[src/rtl/tick_period_meter.sv]
// tick_period_meter: measures the clk-cycle spacing between rising edges of a
// tick/enable stream, flags whether each period is within TOL of EXPECT, and
// raises a sticky timeout when ticks stop arriving for MAX_COUNT cycles.
//
// Output handshake: period_valid is a one-cycle strobe with no back-pressure.
// period and in_range are updated in the same cycle the strobe is high and
// hold their values until the next strobe or a reset. A consumer must take
// the value while period_valid is high; there is no ready input.
module tick_period_meter #(
  parameter int W         = 25,
  parameter int MAX_COUNT = 33554431,
  parameter int EXPECT    = 27000001,
  parameter int TOL       = 0
) (
  input  logic         clk,
  input  logic         reset,
  input  logic         sys_reset,
  input  logic         enable,
  input  logic         tick,
  output logic [W-1:0] period,
  output logic         period_valid,
  output logic         in_range,
  output logic         timeout,
  output logic         busy,
  output logic [1:0]   dbg_state
);

  typedef enum logic [1:0] {
    S_IDLE    = 2'd0,
    S_ARMED   = 2'd1,
    S_MEASURE = 2'd2
  } state_t;

  localparam int WE = W + 1;
  localparam logic [W-1:0] MAX_W = W'(MAX_COUNT);
  // One extra bit so the deviation subtraction never overflows either way.
  localparam logic [W:0]   EXP_E = WE'(EXPECT);
  localparam logic [W:0]   TOL_E = WE'(TOL);

  state_t       r_state;
  state_t       w_state_nx;
  logic [W-1:0] r_count;
  logic [W-1:0] w_count_nx;
  logic [W-1:0] r_period;
  logic [W-1:0] w_period_nx;
  logic         r_period_valid;
  logic         w_valid_nx;
  logic         r_in_range;
  logic         w_in_range_nx;
  logic         r_timeout;
  logic         w_timeout_nx;
  logic         r_tick_d;

  logic         w_rst;
  logic         w_edge;
  logic [W:0]   w_count_e;
  logic [W:0]   w_dev;
  logic         w_in_tol;

  assign w_rst     = reset | sys_reset;
  assign w_edge    = tick & ~r_tick_d;
  assign w_count_e = {1'b0, r_count};
  assign w_dev     = (w_count_e >= EXP_E) ? (w_count_e - EXP_E) : (EXP_E - w_count_e);
  assign w_in_tol  = (w_dev <= TOL_E);

  // State register.
  always_ff @(posedge clk) begin
    if (w_rst) begin
      r_state <= S_IDLE;
    end else begin
      r_state <= w_state_nx;
    end
  end

  // Next-state and datapath next values; measurement priority in MEASURE is
  // enable drop, then edge, then timeout, then plain counting.
  always_comb begin
    w_state_nx    = r_state;
    w_count_nx    = r_count;
    w_period_nx   = r_period;
    w_valid_nx    = 1'b0;
    w_in_range_nx = r_in_range;
    w_timeout_nx  = r_timeout;
    case (r_state)
      S_IDLE: begin
        w_count_nx = '0;
        if (enable) begin
          w_state_nx = S_ARMED;
        end
      end
      S_ARMED: begin
        if (!enable) begin
          w_state_nx = S_IDLE;
          w_count_nx = '0;
        end else if (w_edge) begin
          // The arming edge only starts the count; it never reports a period.
          w_state_nx = S_MEASURE;
          w_count_nx = W'(1);
        end
      end
      S_MEASURE: begin
        if (!enable) begin
          w_state_nx = S_IDLE;
          w_count_nx = '0;
        end else if (w_edge) begin
          w_period_nx   = r_count;
          w_valid_nx    = 1'b1;
          w_in_range_nx = w_in_tol;
          w_timeout_nx  = 1'b0;
          w_count_nx    = W'(1);
        end else if (r_count == MAX_W) begin
          // Counter stops here, so it can never wrap.
          w_timeout_nx = 1'b1;
          w_count_nx   = '0;
          w_state_nx   = S_ARMED;
        end else begin
          w_count_nx = r_count + W'(1);
        end
      end
      default: begin
        w_state_nx = S_IDLE;
        w_count_nx = '0;
      end
    endcase
  end

  // Datapath registers; tick_d resets high so a tick held across reset
  // release is not seen as an edge.
  always_ff @(posedge clk) begin
    if (w_rst) begin
      r_count        <= '0;
      r_period       <= '0;
      r_period_valid <= 1'b0;
      r_in_range     <= 1'b0;
      r_timeout      <= 1'b0;
      r_tick_d       <= 1'b1;
    end else begin
      r_count        <= w_count_nx;
      r_period       <= w_period_nx;
      r_period_valid <= w_valid_nx;
      r_in_range     <= w_in_range_nx;
      r_timeout      <= w_timeout_nx;
      r_tick_d       <= tick;
    end
  end

  assign period       = r_period;
  assign period_valid = r_period_valid;
  assign in_range     = r_in_range;
  assign timeout      = r_timeout;
  assign busy         = (r_state == S_ARMED) || (r_state == S_MEASURE);
  assign dbg_state    = r_state;

endmodule

[config.mk]
export PLATFORM = asap7
export DESIGN_NAME = tick_period_meter
export DESIGN_NICKNAME = d
export VERILOG_FILES = /design/src/rtl/tick_period_meter.sv
export SDC_FILE = /design/constraint.sdc
export NUM_CORES = 1
export LEC_CHECK = 0
export BUFFER_PORTS_ARGS = -buffer_cell BUFx2_ASAP7_75t_R
export CORE_ASPECT_RATIO = 0.75
export CORE_MARGIN = 1
export CORE_UTILIZATION = 50
export CORNER = TC
export CTS_BUF_LIST = BUFx8_ASAP7_75t_R
export DETAILED_ROUTE_END_ITERATION = 8
export HOLD_SLACK_MARGIN = 6.0
export PLACE_DENSITY_LB_ADDON = 0.08
export REMOVE_ABC_BUFFERS = 1
export SYNTH_ARGS = -nofsm -noshare
export SYNTH_HDL_FRONTEND = slang
export SYNTH_SLANG_ARGS = --single-unit
[constraint.sdc]
# times in ps, capacitances in fF
create_clock -name clk -period 360 [get_ports clk]
set_clock_uncertainty 5 [all_clocks]
set_input_delay 72 -clock clk [delete_from_list [all_inputs] [get_ports clk]]
set_output_delay 72 -clock clk [all_outputs]
set_load 5 [all_outputs]
[asap7_excerpts/config.mk]
# Excerpt of asap7/config.mk
# A value set with ?= is a default, which the design's own settings replace.
export DONT_USE_CELLS          = *x1p*_ASAP7* *xp*_ASAP7*
export DONT_USE_CELLS          += SDF* ICG*
export IO_PLACER_H             ?= M4
export IO_PLACER_V             ?= M5
export PLACE_DENSITY ?= 0.60
export MIN_ROUTING_LAYER       ?= M2
export MIN_CLK_ROUTING_LAYER   ?= M4
export MAX_ROUTING_LAYER       ?= M7
[asap7_excerpts/tech.lef]
# Excerpt of asap7/lef/asap7_tech_1x_201209.lef
LAYER M1
  TYPE ROUTING ;
  DIRECTION VERTICAL ;
  PITCH 0.036 ;
  WIDTH 0.018 ;
END M1
LAYER M2
  TYPE ROUTING ;
  DIRECTION HORIZONTAL ;
  WIDTH 0.018 ;
  PITCH 0.045 0.036 ;
END M2
LAYER M3
  TYPE ROUTING ;
  DIRECTION VERTICAL ;
  PITCH 0.036 ;
  WIDTH 0.018 ;
END M3
LAYER M4
  TYPE ROUTING ;
  DIRECTION HORIZONTAL ;
  PITCH 0.048 ;
  WIDTH 0.024 ;
END M4
LAYER M5
  TYPE ROUTING ;
  DIRECTION VERTICAL ;
  PITCH 0.048 ;
  WIDTH 0.024 ;
END M5
LAYER M6
  TYPE ROUTING ;
  DIRECTION HORIZONTAL ;
  PITCH 0.064 ;
  WIDTH 0.032 ;
END M6
LAYER M7
  TYPE ROUTING ;
  DIRECTION VERTICAL ;
  PITCH 0.064 ;
  WIDTH 0.032 ;
  TYPE ROUTING ;
  DIRECTION VERTICAL ;
END M7
# Excerpt of asap7/lef/asap7sc7p5t_28_R_1x_220121a.lef
SITE asap7sc7p5t
  CLASS CORE ;
  SIZE 0.054 BY 0.270 ;
END asap7sc7p5t
[asap7_excerpts/setRC.tcl]
# Excerpt of asap7/setRC.tcl
# kohm/um and fF/um, for estimates until the routed wires are extracted.
set_layer_rc -layer M2 -resistance 4.62311E-02 -capacitance 1.84542E-01
set_layer_rc -layer M3 -resistance 3.63251E-02 -capacitance 1.53955E-01
set_layer_rc -layer M4 -resistance 2.03083E-02 -capacitance 1.89434E-01
set_layer_rc -layer M5 -resistance 1.93005E-02 -capacitance 1.71593E-01
set_layer_rc -layer M6 -resistance 1.18619E-02 -capacitance 1.76146E-01
set_layer_rc -layer M7 -resistance 1.25311E-02 -capacitance 1.47030E-01
set_wire_rc -signal -resistance 3.23151E-02 -capacitance 1.73323E-01
set_wire_rc -clock -resistance 5.13971E-02 -capacitance 1.44549E-01
[asap7_excerpts/cells.lib]
/* Parts of the Liberty data used for synthesis and timing (excerpt, values as in the source). It
   holds, for a selection of cell families, the type with the most instances after synthesis (run
   1). It also covers part of the worst setup path after layout (run 1). Some of that path's arcs
   have their delay table, with only the index points near the path's slews and loads. Of an arc's
   conditions, only those that set its delay on the path are kept. Units and nominal conditions, the
   same in each file, are given once. Everything else is left out. */
/* asap7/lib/NLDM/asap7sc7p5t_AO_RVT_TT_nldm_211120.lib.gz */
library (asap7sc7p5t_AO_RVT_TT_nldm_211120) {
  delay_model : table_lookup;
  capacitive_load_unit (1,ff);
  leakage_power_unit : "1pW";
  time_unit : "1ps";
  voltage_unit : "1V";
  nom_temperature : 25;
  nom_voltage : 0.7;
  operating_conditions (PVT_0P7V_25C) {
    process : 1;
    temperature : 25;
    voltage : 0.7;
  }
  lu_table_template (delay_template_7x7_x1) {
    variable_1 : input_net_transition;
    variable_2 : total_output_net_capacitance;
  }
  cell (AO22x2_ASAP7_75t_R) {
    area : 0.1458;
    pin (Y) {
      direction : output;
      function : "(A1 * A2) + (B1 * B2)";
      timing () {
        related_pin : "B2";
        timing_sense : positive_unate;
        timing_type : combinational;
        when : "(!A1 * A2 * B1)";
        cell_fall (delay_template_7x7_x1) {
          index_1 ("20, 40, 80");
          index_2 ("5.76, 11.52, 23.04");
          values ( \
            "39.0842, 49.2179, 68.307", \
            "45.2522, 55.4212, 74.4853", \
            "54.9892, 65.2992, 84.5056" \
          );
        }
      }
    }
    pin (A1) {
      direction : input;
      capacitance : 0.510194;
      rise_capacitance : 0.510194;
      fall_capacitance : 0.509148;
    }
    pin (A2) {
      direction : input;
      capacitance : 0.558678;
      rise_capacitance : 0.552116;
      fall_capacitance : 0.558678;
    }
    pin (B1) {
      direction : input;
      capacitance : 0.546109;
      rise_capacitance : 0.546109;
      fall_capacitance : 0.537744;
    }
    pin (B2) {
      direction : input;
      capacitance : 0.584891;
      rise_capacitance : 0.584861;
      fall_capacitance : 0.584891;
    }
  }
}
/* asap7/lib/NLDM/asap7sc7p5t_INVBUF_RVT_TT_nldm_220122.lib.gz */
library (asap7sc7p5t_INVBUF_RVT_TT_nldm_211120) {
  cell (INVx1_ASAP7_75t_R) {
    area : 0.04374;
    leakage_power () {
      value : 51.1588;
    }
    pin (Y) {
      direction : output;
      function : "!A";
    }
    pin (A) {
      direction : input;
      capacitance : 0.619928;
      rise_capacitance : 0.619928;
      fall_capacitance : 0.619647;
    }
  }
}
/* asap7/lib/NLDM/asap7sc7p5t_OA_RVT_TT_nldm_211120.lib.gz */
library (asap7sc7p5t_OA_RVT_TT_nldm_211120) {
  lu_table_template (delay_template_7x7_x1) {
    variable_1 : input_net_transition;
    variable_2 : total_output_net_capacitance;
  }
  cell (OA211x2_ASAP7_75t_R) {
    area : 0.11664;
    leakage_power () {
      value : 158.446;
    }
    pin (Y) {
      direction : output;
      function : "(A1 * B * C) + (A2 * B * C)";
      timing () {
        related_pin : "C";
        timing_sense : positive_unate;
        timing_type : combinational;
        when : "(A1 * A2 * B)";
        cell_fall (delay_template_7x7_x1) {
          index_1 ("40, 80");
          index_2 ("1.44, 2.88");
          values ( \
            "49.774, 53.8421", \
            "64.0913, 68.2256" \
          );
        }
      }
    }
    pin (A1) {
      direction : input;
      capacitance : 0.488092;
      rise_capacitance : 0.483123;
      fall_capacitance : 0.488092;
    }
    pin (A2) {
      direction : input;
      capacitance : 0.516908;
      rise_capacitance : 0.516651;
      fall_capacitance : 0.516908;
    }
    pin (B) {
      direction : input;
      capacitance : 0.393812;
      rise_capacitance : 0.393812;
      fall_capacitance : 0.387549;
    }
    pin (C) {
      direction : input;
      capacitance : 0.404454;
      rise_capacitance : 0.404454;
      fall_capacitance : 0.395856;
    }
  }
}
/* asap7/lib/NLDM/asap7sc7p5t_SEQ_RVT_TT_nldm_220123.lib */
library (asap7sc7p5t_SEQ_RVT_TT_nldm_220123) {
  lu_table_template (delay_template_7x7) {
    variable_1 : input_net_transition;
    variable_2 : total_output_net_capacitance;
  }
  cell (DFFHQNx1_ASAP7_75t_R) {
    area : 0.2916;
    leakage_power () {
      value : 229.737;
    }
    pin (QN) {
      direction : output;
      function : "IQN";
      timing () {
        related_pin : "CLK";
        timing_sense : non_unate;
        timing_type : rising_edge;
        cell_fall (delay_template_7x7) {
          index_1 ("5, 10, 20");
          index_2 ("2.88, 5.76");
          values ( \
            "58.9449, 71.3712", \
            "60.6831, 73.1098", \
            "63.9543, 76.3841" \
          );
        }
      }
    }
    pin (CLK) {
      direction : input;
      capacitance : 0.474736;
      rise_capacitance : 0.474467;
      fall_capacitance : 0.474736;
    }
    pin (D) {
      direction : input;
      capacitance : 0.558822;
      rise_capacitance : 0.558822;
      fall_capacitance : 0.555706;
    }
    ff (IQN,IQNN) {
      clocked_on : "CLK";
      next_state : "!D";
    }
  }
}
/* asap7/lib/NLDM/asap7sc7p5t_SIMPLE_RVT_TT_nldm_211120.lib.gz */
library (asap7sc7p5t_SIMPLE_RVT_TT_nldm_211120) {
  lu_table_template (delay_template_7x7_x1) {
    variable_1 : input_net_transition;
    variable_2 : total_output_net_capacitance;
  }
  cell (OR4x1_ASAP7_75t_R) {
    area : 0.10206;
    pin (Y) {
      direction : output;
      function : "(A) + (B) + (C) + (D)";
      timing () {
        related_pin : "D";
        timing_sense : positive_unate;
        timing_type : combinational;
        cell_fall (delay_template_7x7_x1) {
          index_1 ("40, 80");
          index_2 ("2.88, 5.76");
          values ( \
            "53.5922, 64.6341", \
            "58.8766, 70.0989" \
          );
        }
      }
    }
    pin (A) {
      direction : input;
      capacitance : 0.596175;
      rise_capacitance : 0.596175;
      fall_capacitance : 0.592498;
    }
    pin (B) {
      direction : input;
      capacitance : 0.551855;
      rise_capacitance : 0.541074;
      fall_capacitance : 0.551855;
    }
    pin (C) {
      direction : input;
      capacitance : 0.547777;
      rise_capacitance : 0.537029;
      fall_capacitance : 0.547777;
    }
    pin (D) {
      direction : input;
      capacitance : 0.567232;
      rise_capacitance : 0.554792;
      fall_capacitance : 0.567232;
    }
  }
}
# Word level (Yosys, flattened, before mapping)
# Cells that the tools add are included.
[op_classes]
muxes = 17
n_reduce_logical = 7
n_bitwise = 5
n_lt_le_gt_ge = 2
eq_ne = 7
n_addsub = 3
[ops]
columns = ["cell", "count"]
rows = [
  ["25-bit 2-to-1 mux", 5],
  ["25-bit case mux with 2 select lines", 1],
  ["26-bit by 1-bit <= comparator with 1-bit output, second input constant", 1],
  ["26-bit 2-to-1 mux", 1],
  ["25-bit by 25-bit subtractor with 26-bit output, first input constant", 1],
  ["25-bit by 25-bit subtractor with 26-bit output, second input constant", 1],
  ["25-bit by 1-bit adder with 25-bit output, second input constant", 1],
  ["25-bit == test, second input constant", 1],
  ["25-bit greater-or-equal comparator, second input constant", 1],
  ["2-bit 2-to-1 mux", 6],
  ["3-bit inequality test, second input constant", 3],
  ["2-bit case mux with 3 select lines", 1],
  ["3-bit AND reduction", 2],
  ["4-bit AND reduction", 1],
  ["1-bit 2-to-1 mux", 3],
  ["1-bit NOT", 3],
  ["3-bit OR reduction", 1],
  ["2-bit by 1-bit == test with 1-bit output, second input constant", 1],
  ["2-bit == test, second input constant", 1],
  ["2-bit logical NOT", 1],
  ["2-bit inequality test, second input constant", 1],
  ["2-bit nonzero test", 1],
  ["1-bit AND", 1],
  ["1-bit logical OR", 1],
  ["1-bit bitwise OR", 1],
]
[word_totals]
output_inout_bits = 31
ff_bits = 56

# Logic depth before layout (Yosys ltp)
# Gate-level depths: netlist (run 1).
[logic_depth]
depth_word = 5
mapped_depth = 7
mapped_depth_nobuf = 5

# Worst setup path before layout (run 1)
# Ideal clock, no wire load.
[synth_timing]
path_kind = "register to register"
start = "register r_state[1] (netlist: dbg_state[1])"
end = "register r_period[10] (netlist: period[10])"
path_buffers = 2
stages_incl_launch_ff = 7
period_less_slack_ps = 311.0
setup_slack_ps = 49.0
arrival_ps = 285.7
setup_ps = 20.2
cell_sequence = "DFFHQNx1 -> INVx1 -> AND3x1 -> AND2x2 -> BUFx2 -> BUFx2 -> OA211x2"
[synth_via]
elab_chain_len = 2
[synth_lines]
columns = ["element", "line", "rtl"]
rows = [
  ["start, declared", "40", "state_t r_state;"],
  ["start signal, assigned", "71", "r_state <= w_state_nx;"],
  ["2-bit == test", "84", "case (r_state)"],
  ["3-bit AND reduction (no source line)", "-", ""],
  ["end signal, assigned", "139", "r_period <= w_period_nx;"],
  ["end, declared", "44", "logic [W-1:0] r_period;"],
]
# Every way passes these cells.
# A chain may end at the register's enable or synchronous reset.

# Worst setup path in the final report (run 1)
[layout_timing]
start = "register r_count[12]"
end = "register r_count[16]"
[layout_via]
elab_chain_len = 5
word_cells_on_any_way = 6
classes_between = "1 x add/sub; 1 x eq/ne; 4 x mux"
[layout_lines]
columns = ["element", "line", "rtl"]
rows = [
  ["start, declared", "42", "logic [W-1:0] r_count;"],
  ["start signal, assigned", "138", "r_count <= w_count_nx;"],
  ["25-bit by 1-bit adder with 25-bit output / 25-bit == test (equally long branches)", "117, 111", ""],
  ["25-bit 2-to-1 mux *", "111", "end else if (r_count == MAX_W) begin"],
  ["25-bit 2-to-1 mux *", "105", "end else if (w_edge) begin"],
  ["25-bit 2-to-1 mux *", "102", "if (!enable) begin"],
  ["25-bit case mux with 2 select lines *", "84", ""],
]
# Mark *: on every way between the ends. The rest lies on a longest branch, timed or not.

# Cells and area after synthesis (run 1), for the excerpt's cell types
[synth_cell_usage]
columns = ["lib_cell", "count", "total_area_um2"]
rows = [
  ["DFFHQNx1", 56, 16.330],
  ["OA211x2", 36, 4.199],
  ["INVx1", 33, 1.443],
  ["OR4x1", 10, 1.021],
  ["AO22x2", 1, 0.146],
  ["types not in the excerpt (22)", 142, 13.618],
  ["all cells", 278, 36.756],
]

# Worst setup path after layout (run 1), arc by arc
# Loads are pin plus wire capacitance. Wire resistance can move a delay away from a plain table lookup.
[layout_path_start]
path_kind = "register to register"
launch_clk_at_ps = 49.2
[layout_arcs]
columns = ["lib_cell", "pins", "edge_in_out", "wire_delay_in_ps", "in_slew_ps", "fanout", "load_cap_fF", "arc_delay_ps"]
rows = [
  ["DFFHQNx1", "CLK to QN", "rise to fall", 0.0, 19.4, 4, 3.55, 66.6],
  ["OR4x1", "D to Y", "fall to fall", 0.1, 40.2, 5, 3.74, 56.7],
  ["OR4x1", "C to Y", "fall to fall", 0.4, 35.9, 2, 2.11, 49.2],
  ["OR3x1", "A to Y", "fall to fall", 0.1, 24.9, 3, 2.47, 38.7],
  ["AO22x2", "B2 to Y", "fall to fall", 0.2, 24.4, 22, 14.21, 54.1],
  ["OA211x2", "C to Y", "fall to fall", 1.9, 57.8, 1, 0.63, 53.8],
]
[layout_capture]
arrival_ps = 371.2
required_time_ps = 400.5
setup_slack_ps = 29.3

==> flow_summary.yaml, run 1 <==
run_status:
  outcome: "complete, no violations"
timing:
  finalHoldViolCount: 0
  worstMarginPinSlew_ps: 80.71
  min_period_over_period: 0.9185
  timing.fmax_mhz: 3024
  final.min_clock_period_ps: 330.7
  worst_slack_ps: 29.33
  relSlewSlack: 0.7478
  rsz0062_at_grt: "no"
  setup_violations: 0
  slew_viol_final: 0
critical_path:
  arrival_ps: 371
  critical-path-top-delay-family: "simple AND/OR/NAND/NOR gates"
  critPathCaptureType: "flop"
  worstSetupPathType: "flop to flop"
  crit_path_top_delay_cell: "DFFHQNx1"
  start_kind: "flop"
  crit_chain: "OR4x1 -> OR4x1 -> OR3x1 -> AO22x2 -> OA211x2"
  crit_path_frequent_cell: "OR4x1"
  rr_worst_depth: 5
  critPathMaxStageDelay_ps: 67
  crit_fanout: 22
  crit_required_ps: 400
  worstSetupPathDepth: 5
  path_buf_inv: 0
final_layout:
  nNetsFinal: 326
  final_cell_mix: "56 x DFFHQNx1, 36 x OA211x2, 35 x BUFx2"
  layout-drive-gt1-share: 0.3758
  area_delta_synth_final_pct: 15.19
  final_cells: 376
  final_common_cell: "DFFHQNx1"
  num_antenna_cells: 0
  post-route-util: 0.5910
  nFillCells: 428
  design_area_um2: 42.34
clock_tree:
  clock-root-buffer: "BUFx8"
  postCtsSetupBuffers: 0
  insertion_delay_ps: 51
  clkTransAtPathRegs_ps: 20
  cts_tree: "done"
  cts.sinks: 56
  htree_levels: 2
  holdBufCountCts: 0
  cts_resized: 0
  cts_buffers: 5
  clockBufferDepth: 2
drt:
  wl_m4_um: 61
  wl_um: 635
  route.detailed.drc: 0
  drt_iter0_drc: 42
  ant_nets: 0
  dr.pass1.iters: 4
  avgViaCountPerCell: 6.832
  wl_per_cell_um: 1.689
  wl_m2_um: 282
  vias: 2569
  routed-wl-m3_um: 277
synth:
  syn_inst: 278
  yosys_most_used_dff: "DFFHQNx1"
  ys_seq_area_frac: 0.4443
  async_flop_share: 0
  synth.cell_area_um2: 36.76
  yosys_warnings: 1
  syn_area_per_cell_um2: 0.1322
  synth_top_area_cell: "DFFHQNx1"
  ys_seq_elements: 56
  yosys.area.top_type_share: 0.4443
  yosysUniqueCellTypes: 27
  synthTopCellsByArea: "DFFHQNx1 44%, OA211x2 11%, NAND2x1 6.9%"
floorplanning:
  coreArea_um2: 71.65
  die_h_um: 9.425
  start_util: 0.5130
  rows: 27
  ios: 36
  dieArea_um2: 112.2
  die-width_um: 11.90
placed_design:
  portBuffers: 35
  placedInstanceArea_um2: 41.12
  pre_cts_ws_ps: 33.06
  place.gp.congestion: 0.5579
  place_hpwl_um: 481.6
  post-place-cells: 368
power_and_ir_drop:
  total_power_w: 0.0003123
  p_leak_nw: 42.32
  powerDensity_nw_per_um2: 7377
  ir_worst_vdd_v: 0.002648
min_path:
  min_path_cells: 2
  hp-class: "input pin to flop"
global_routing:
  grt.total_usage: 0.07112
  grt_max_degree: 34
  grt_pass1_vias: 2292
  grt_overflow: 0
  grt_first_pass_wirelength_um: 1036
run:
  maxCapViolCount: 0
[where the power goes]
part,switching (W),internal (W)
clock,0.0000619,0.0000598
combinational,0.00000465,0.00000229
sequential,0.000000194,0.000183
total,0.0000667,0.000246
[synth_stat cells, types with 3 or more instances]
master	number
INVx1	33
AO21x1	3
OAI21x1	11
AND3x1	16
NOR2x1	10
OR2x2	5
NAND2x1	29
AND4x1	5
DFFHQNx1	56
XOR2x2	5
OR3x1	20
OA21x2	5
AND2x2	7
BUFx2	14
OR4x1	10
OA211x2	36
[worst paths after layout]
path | startpoint | slack, ps | endpoint
setup reg to reg | r_count[12]$_SDFFE_PP0P_ | 29 | r_count[16]$_SDFFE_PP0P_
hold / removal | enable | 41 | dbg_state[0]$_SDFFE_PP0P_
hold reg to reg | r_count[24]$_SDFFE_PP0P_ | 60 | r_count[24]$_SDFFE_PP0P_
setup / recovery | r_count[12]$_SDFFE_PP0P_ | 29 | r_count[16]$_SDFFE_PP0P_
[kinds of logic after synthesis]
kind of cell	count (synthesis)	synth area share
flops	56	0.4443
simple gates	106	0.2626
buf+inv	50	0.07497
compound gates	61	0.1964
xor+xnor	5	0.02182
[layer usage]
layer	up-vias	GRT usage	part of all wire
M1	1047	-	-
M2	1366	0.1821	0.44
M3	132	0.1244	0.44
M4	24	0.02490	0.096
M5	0	0.01705	0.022
M6	0	0	0
M7	-	0	0
[registers in the layout, summed over array words and instances (netlist names)]
name and count:
r_tick_d 1, in_range 1, period 25, dbg_state 2, r_count 25, period_valid 1
timeout 1
[per-stage QoR]
stage          hold WS (ps)  TNS [ps]
3_5_place_dp          59.85         0
5_1_grt               40.96         0
3_3_place_gp          59.17         0
4_1_cts               39.73         0
2_1_floorplan         56.60   -0.9980
6_report              40.53         0
[layout make-up]
cell class	count	area, um2	area share
multi-input cells	172	17.67	0.4174
flip-flops and latches	56	16.33	0.3857
repair buffers	52	4.039	0.09539
well taps	54	1.575	0.03719
inverters	34	1.502	0.03547
clock buffers	6	1.050	0.02479
clock inverters	2	0.1750	0.004132
[worst reg2reg max path: cells and delay by family, from the launching register on]
family	cells	stage delay, ps
AOI/OAI and AO/OA	2	110
DFF	1	67
and+or+nand+nor	3	145
No activity file was read; power rests on OpenSTA's default activity.
==> run 2, diff against run 1 <==
- clock period: 360 -> 270 ps (I/O delays scaled with it)
==> run 2 against run 1 <==
Against the previous run: the run now ends with setup timing unresolved; utilization increased by 6.2 points; cell count up 12%; count of clock-buffer cells in the layout is 1 higher; largest power group unchanged.
==> flow_summary.yaml, run 2 (synthesized netlist as in run 1, its figures left out) <==
global_routing:
  grt_overflow: 0
  grt_first_pass_wirelength_um: 1104
  grt_pass1_vias: 2445
  grt.total_usage: 0.07773
  grt_max_degree: 35
floorplanning:
  ios: 36
  rows: 27
  die-width_um: 11.90
  start_util: 0.5130
  dieArea_um2: 112.2
  die_h_um: 9.425
  coreArea_um2: 71.65
critical_path:
  critPathMaxStageDelay_ps: 55
  worstSetupPathType: "flop to flop"
  crit_path_top_delay_cell: "DFFHQNx1"
  crit_fanout: 10
  r2r-start: "r_count[9]$_SDFFE_PP0P_"
  start_kind: "flop"
  arrival_ps: 319
  crit_required_ps: 309
  rr_worst_depth: 5
  critical-path-top-delay-family: "simple AND/OR/NAND/NOR gates"
  r2r-end: "r_count[19]$_SDFFE_PP0P_"
  r2r_slack_ps: -10
  crit_chain: "OR4x1 -> OR4x1 -> OR3x1 -> AO22x2 -> OA211x2"
  path_buf_inv: 0
  crit_path_frequent_cell: "OR4x1"
  startpoint: "r_count[9]$_SDFFE_PP0P_"
  critPathCaptureType: "flop"
timing:
  final.min_clock_period_ps: 279.5
  worstMarginPinSlew_ps: 44.23
  timing.fmax_mhz: 3578
  rsz0062_at_grt: "yes"
  min_period_over_period: 1.035
  finalHoldViolCount: 0
  slew_viol_final: 0
  worst_slack_ps: -9.509
  relSlewSlack: 0.8618
  setup_tns_ps: -90.76
  setup_violations: 13
final_layout:
  area_delta_synth_final_pct: 27.33
  final_cells: 420
  final_cell_mix: "56 x DFFHQNx1, 56 x BUFx3, 36 x OA211x2"
  design_area_um2: 46.80
  num_antenna_cells: 0
  nNetsFinal: 371
  layout-drive-gt1-share: 0.4536
  post-route-util: 0.6532
placed_design:
  place_hpwl_um: 511.9
  place.gp.congestion: 0.5473
  placedInstanceArea_um2: 44.88
  portBuffers: 35
  post-place-cells: 407
power_and_ir_drop:
  powerDensity_nw_per_um2: 8953
  ir_worst_vdd_v: 0.004065
  p_leak_nw: 52.86
clock_tree:
  clkTransAtPathRegs_ps: 19
  htree_levels: 2
  cts.sinks: 56
  insertion_delay_ps: 50
  cts_tree: "done"
  cts_buffers: 5
  clock-root-buffer: "BUFx8"
  clockBufferDepth: 2
drt:
  avgViaCountPerCell: 6.660
  ant_nets: 0
  drt_iter0_drc: 73
  wl_um: 680
  route.detailed.drc: 0
  vias: 2797
  wl_per_cell_um: 1.619
  dr.pass1.iters: 3
run:
  maxCapViolCount: 0
run_status:
  outcome: "finished with violations"
  violations: "setup timing"
min_path:
  hp-class: "input pin to flop"
  hold_start: "enable"
  min_path_cells: 2
  hold_path_end: "dbg_state[0]$_SDFFE_PP0P_"
[run 2: repair_timing]
action,in CTS,in global routing
gates cloned,1,0
endpoints found under the setup margin,25,26
hold endpoints to repair,0,0
resized for setup,3,2
setup buffers,0,5
pin swaps,6,3
hold buffers,0,0
[run 2: metal layers]
metal  wire length (um)  up-vias  GRT usage
M6                    0        0          0
M5                   20        0    0.02198
M1                    -     1139          -
M2                  309     1481     0.1985
M7                    0        -          0
M4                   61       27    0.02636
M3                  289      150     0.1348
[run 2: worst max path at each step]
stage / slack (ps) / cells past startpoint / to
2_1_floorplan: -91 / 5 / in_range$_SDFFE_PP0P_
3_3_place_gp: -24 / 5 / r_count[14]$_SDFFE_PP0P_
3_5_place_dp: -27 / 5 / r_count[16]$_SDFFE_PP0P_
4_1_cts: -14 / 5 / r_count[19]$_SDFFE_PP0P_
5_1_grt: -15 / 6 / dbg_state[1]$_SDFFE_PP0P_
6_report: -10 / 5 / r_count[19]$_SDFFE_PP0P_
[run 2: cell type report]
| class | count | area, um2 |
|---|---|---|
| multi-input combinational | 173 | 17.89 |
| timing repair buffer | 96 | 8.281 |
| sequential | 56 | 16.33 |
| inverter | 34 | 1.502 |
| fill | 401 | 24.84 |
| clock buffer | 7 | 1.225 |
| tap | 54 | 1.575 |
[run 2: power breakdown]
group | total, W | internal, W | switching, W
logic | 0.0000112 | 0.00000457 | 0.00000656
clock network | 0.000162 | 0.0000882 | 0.0000741
registers | 0.000246 | 0.000245 | 0.000000346
total | 0.000419 | 0.000338 | 0.0000810
[run 2: stage by stage]
| step | worst slack [ps] | power (W) | hold WS [ps] |
|---|---|---|---|
| 2_1_floorplan | -91.00 | 0.0002602 | 50.85 |
| 3_3_place_gp | -24.01 | 0.0002656 | 65.92 |
| 3_5_place_dp | -26.55 | 0.0002656 | 65.71 |
| 4_1_cts | -14.42 | 0.0004213 | 22.40 |
| 5_1_grt | -15.08 | 0.0004278 | 23.53 |
| 6_report | -9.509 | 0.0004190 | 22.69 |
[run 2: worst reg2reg max path: cells and delay by family, from the launching register on]
kind,cells,stage delay [ps]
compound gates,2,87
flops,1,55
simple gates,3,127
==> run 3, diff against run 2 <==
- BUFFER_PORTS_ARGS: -buffer_cell BUFx2_ASAP7_75t_R -> unset
- DONT_BUFFER_PORTS: unset -> 1
- TNS_END_PERCENT: unset -> 20
==> run 3 against run 2 <==
Against the previous run: non-clock buffer count down 36; clock power down 10%; the flow still finishes with violations (setup timing); via count is 4.9% lower; critical path depth grew 1; register-to-register slack lost 2 ps; largest power group unchanged; sequential power barely moved; cell count fell by 8.3%; wire length increased by 3.5%; first-iteration DRC count shrank 27%; power fell by 4.9%; sequential share of layout area is 2.3 points higher; die area stayed put.
==> flow_summary.yaml, run 3 (synthesized netlist as in run 1, its figures left out) <==
run_status:
  outcome: "finished with violations"
  violations: "setup timing"
placed_design:
  placedInstanceArea_um2: 42.24
  place.gp.congestion: 0.5427
  portBuffers: 0
  place_hpwl_um: 524
timing:
  rsz0062_at_grt: "yes"
  worstMarginPinSlew_ps: 72.12
  slew_viol_final: 0
  relSlewSlack: 0.7746
  final.min_clock_period_ps: 281.8
  setup_violations: 21
  setup_tns_ps: -99.27
  min_period_over_period: 1.044
  finalHoldViolCount: 0
  worst_slack_ps: -11.83
  timing.fmax_mhz: 3548
power_and_ir_drop:
  p_comb_frac: 0.022
  p_leak_nw: 47.61
  internal_power_w: 0.0003144
  p_sw_frac: 0.2108
  ir_worst_vdd_v: 0.003892
  p_sw_w: 0.00008401
  powerDensity_nw_per_um2: 9086
  clockPowerShare: 0.363
  sequentialPowerShare: 0.615
  total_power_w: 0.0003985
clock_tree:
  cts_buffers: 5
  cts.sinks: 56
  clockBufferDepth: 2
  insertion_delay_ps: 50
  htree_levels: 2
  clkTransAtPathRegs_ps: 21
  cts_tree: "done"
  clock-root-buffer: "BUFx8"
global_routing:
  grt_first_pass_wirelength_um: 1094
  grt_pass1_vias: 2330
  grt.total_usage: 0.07691
  grt_max_degree: 31
  grt_overflow: 0
final_layout:
  nNetsFinal: 335
  design_area_um2: 43.86
  final_common_cell: "DFFHQNx1"
  area_delta_synth_final_pct: 19.32
  layout-drive-gt1-share: 0.3958
  num_antenna_cells: 0
  nFillCells: 399
  final_cell_mix: "56 x DFFHQNx1, 54 x BUFx3, 36 x OA211x2"
floorplanning:
  dieArea_um2: 112.2
  ios: 36
  die_h_um: 9.425
  rows: 27
  die-width_um: 11.90
  coreArea_um2: 71.65
  start_util: 0.5130
drt:
  ant_nets: 0
  avgViaCountPerCell: 6.906
  drt_iter0_drc: 53
  wl_per_cell_um: 1.829
  route.detailed.drc: 0
  dr.pass1.iters: 2
  wl_um: 704
  vias: 2659
critical_path:
  rr_worst_depth: 6
  start_kind: "flop"
  worstSetupPathType: "flop to flop"
  crit_fanout: 6
  arrival_ps: 314
  crit_required_ps: 303
  critPathCaptureType: "flop"
min_path:
  min_path_cells: 1
  hp-class: "input pin to flop"
run:
  maxCapViolCount: 0
==> run 3: changes by cell type in the layout (fill, tap and decap cells not counted) <==
cell and change:
BUFx2 -33, BUFx3 -2, BUFx8 -2, BUFx10 -1, INVx1 +1, INVx2 +1
INVx3 +1, OR4x1 -1, OR4x2 +1
==> run 3: area by class of cell <==
type | instances | area [um2] | area share
clock buffer | 5 | 0.8748 | 0.01995
multi-input combinational | 173 | 17.90 | 0.4082
clock inverter | 3 | 0.1750 | 0.003989
timing repair buffer | 60 | 5.497 | 0.1253
tap | 54 | 1.575 | 0.03590
sequential | 56 | 16.33 | 0.3723
inverter | 34 | 1.502 | 0.03424
==> run 3: what timing repair did <==
item / in CTS / in global routing
setup buffers: 1 / 1
gates cloned: 0 / 1
resized for setup: 2 / 3
hold buffers: 1 / 0
pin swaps: 10 / 5
setup endpoints to repair: 18 / 33
endpoints found under the hold margin: 1 / 0
==> run 3: final timing paths <==
| check | start | endpoint | slack (ps) |
|---|---|---|---|
| setup / recovery | r_count[11]$_SDFFE_PP0P_ | r_count[24]$_SDFFE_PP0P_ | -12 |
| hold / removal | tick | r_tick_d$_SDFF_PP1_ | 9 |
| setup reg to reg | r_count[11]$_SDFFE_PP0P_ | r_count[24]$_SDFFE_PP0P_ | -12 |
| hold reg to reg | r_count[24]$_SDFFE_PP0P_ | r_count[24]$_SDFFE_PP0P_ | 66 |
==> run 3: metrics by stage <==
| step | hold slack (ps) | setup WS (ps) | cells | utilization |
|---|---|---|---|---|
| after CTS | 8.780 | -11.92 | 383 | 0.6083 |
| after global placement | 51.75 | -14.12 | 373 | 0.5895 |
| after global routing | 8.655 | -17.22 | 385 | 0.6121 |
| final | 9.161 | -11.83 | 385 | 0.6121 |
| after floorplan | 50.85 | -91.00 | 262 | - |
| after detailed placement | 52.33 | -16.55 | 373 | 0.5895 |
==> run 3: power groups by stage <==
stage	Clock, W	Sequential, W	Combinational, W
final	0.000145	0.000245	0.00000857
after global routing	0.000154	0.000245	0.00000893
after CTS	0.000147	0.000245	0.00000837
after detailed placement	0	0.000255	0.00000799
after global placement	0	0.000255	0.00000793
after floorplan	0	0.000255	0.00000506
==> run 3: worst max-delay path, cell delays in order, from the launching register on <==
cell and delay [ps]:
DFFHQNx1 55, OR4x1 46, BUFx3 25, OR3x1 29, OR4x2 56, OR3x1 37, AOI21x1 13
==> run 3: metal layers <==
metal | track usage | vias to the layer above | routed length, um
M7 | 0 | - | 0
M6 | 0 | 0 | 0
M5 | 0.01629 | 0 | 23
M4 | 0.02417 | 30 | 67
M3 | 0.1317 | 147 | 296
M2 | 0.2045 | 1414 | 317
M1 | - | 1068 | -
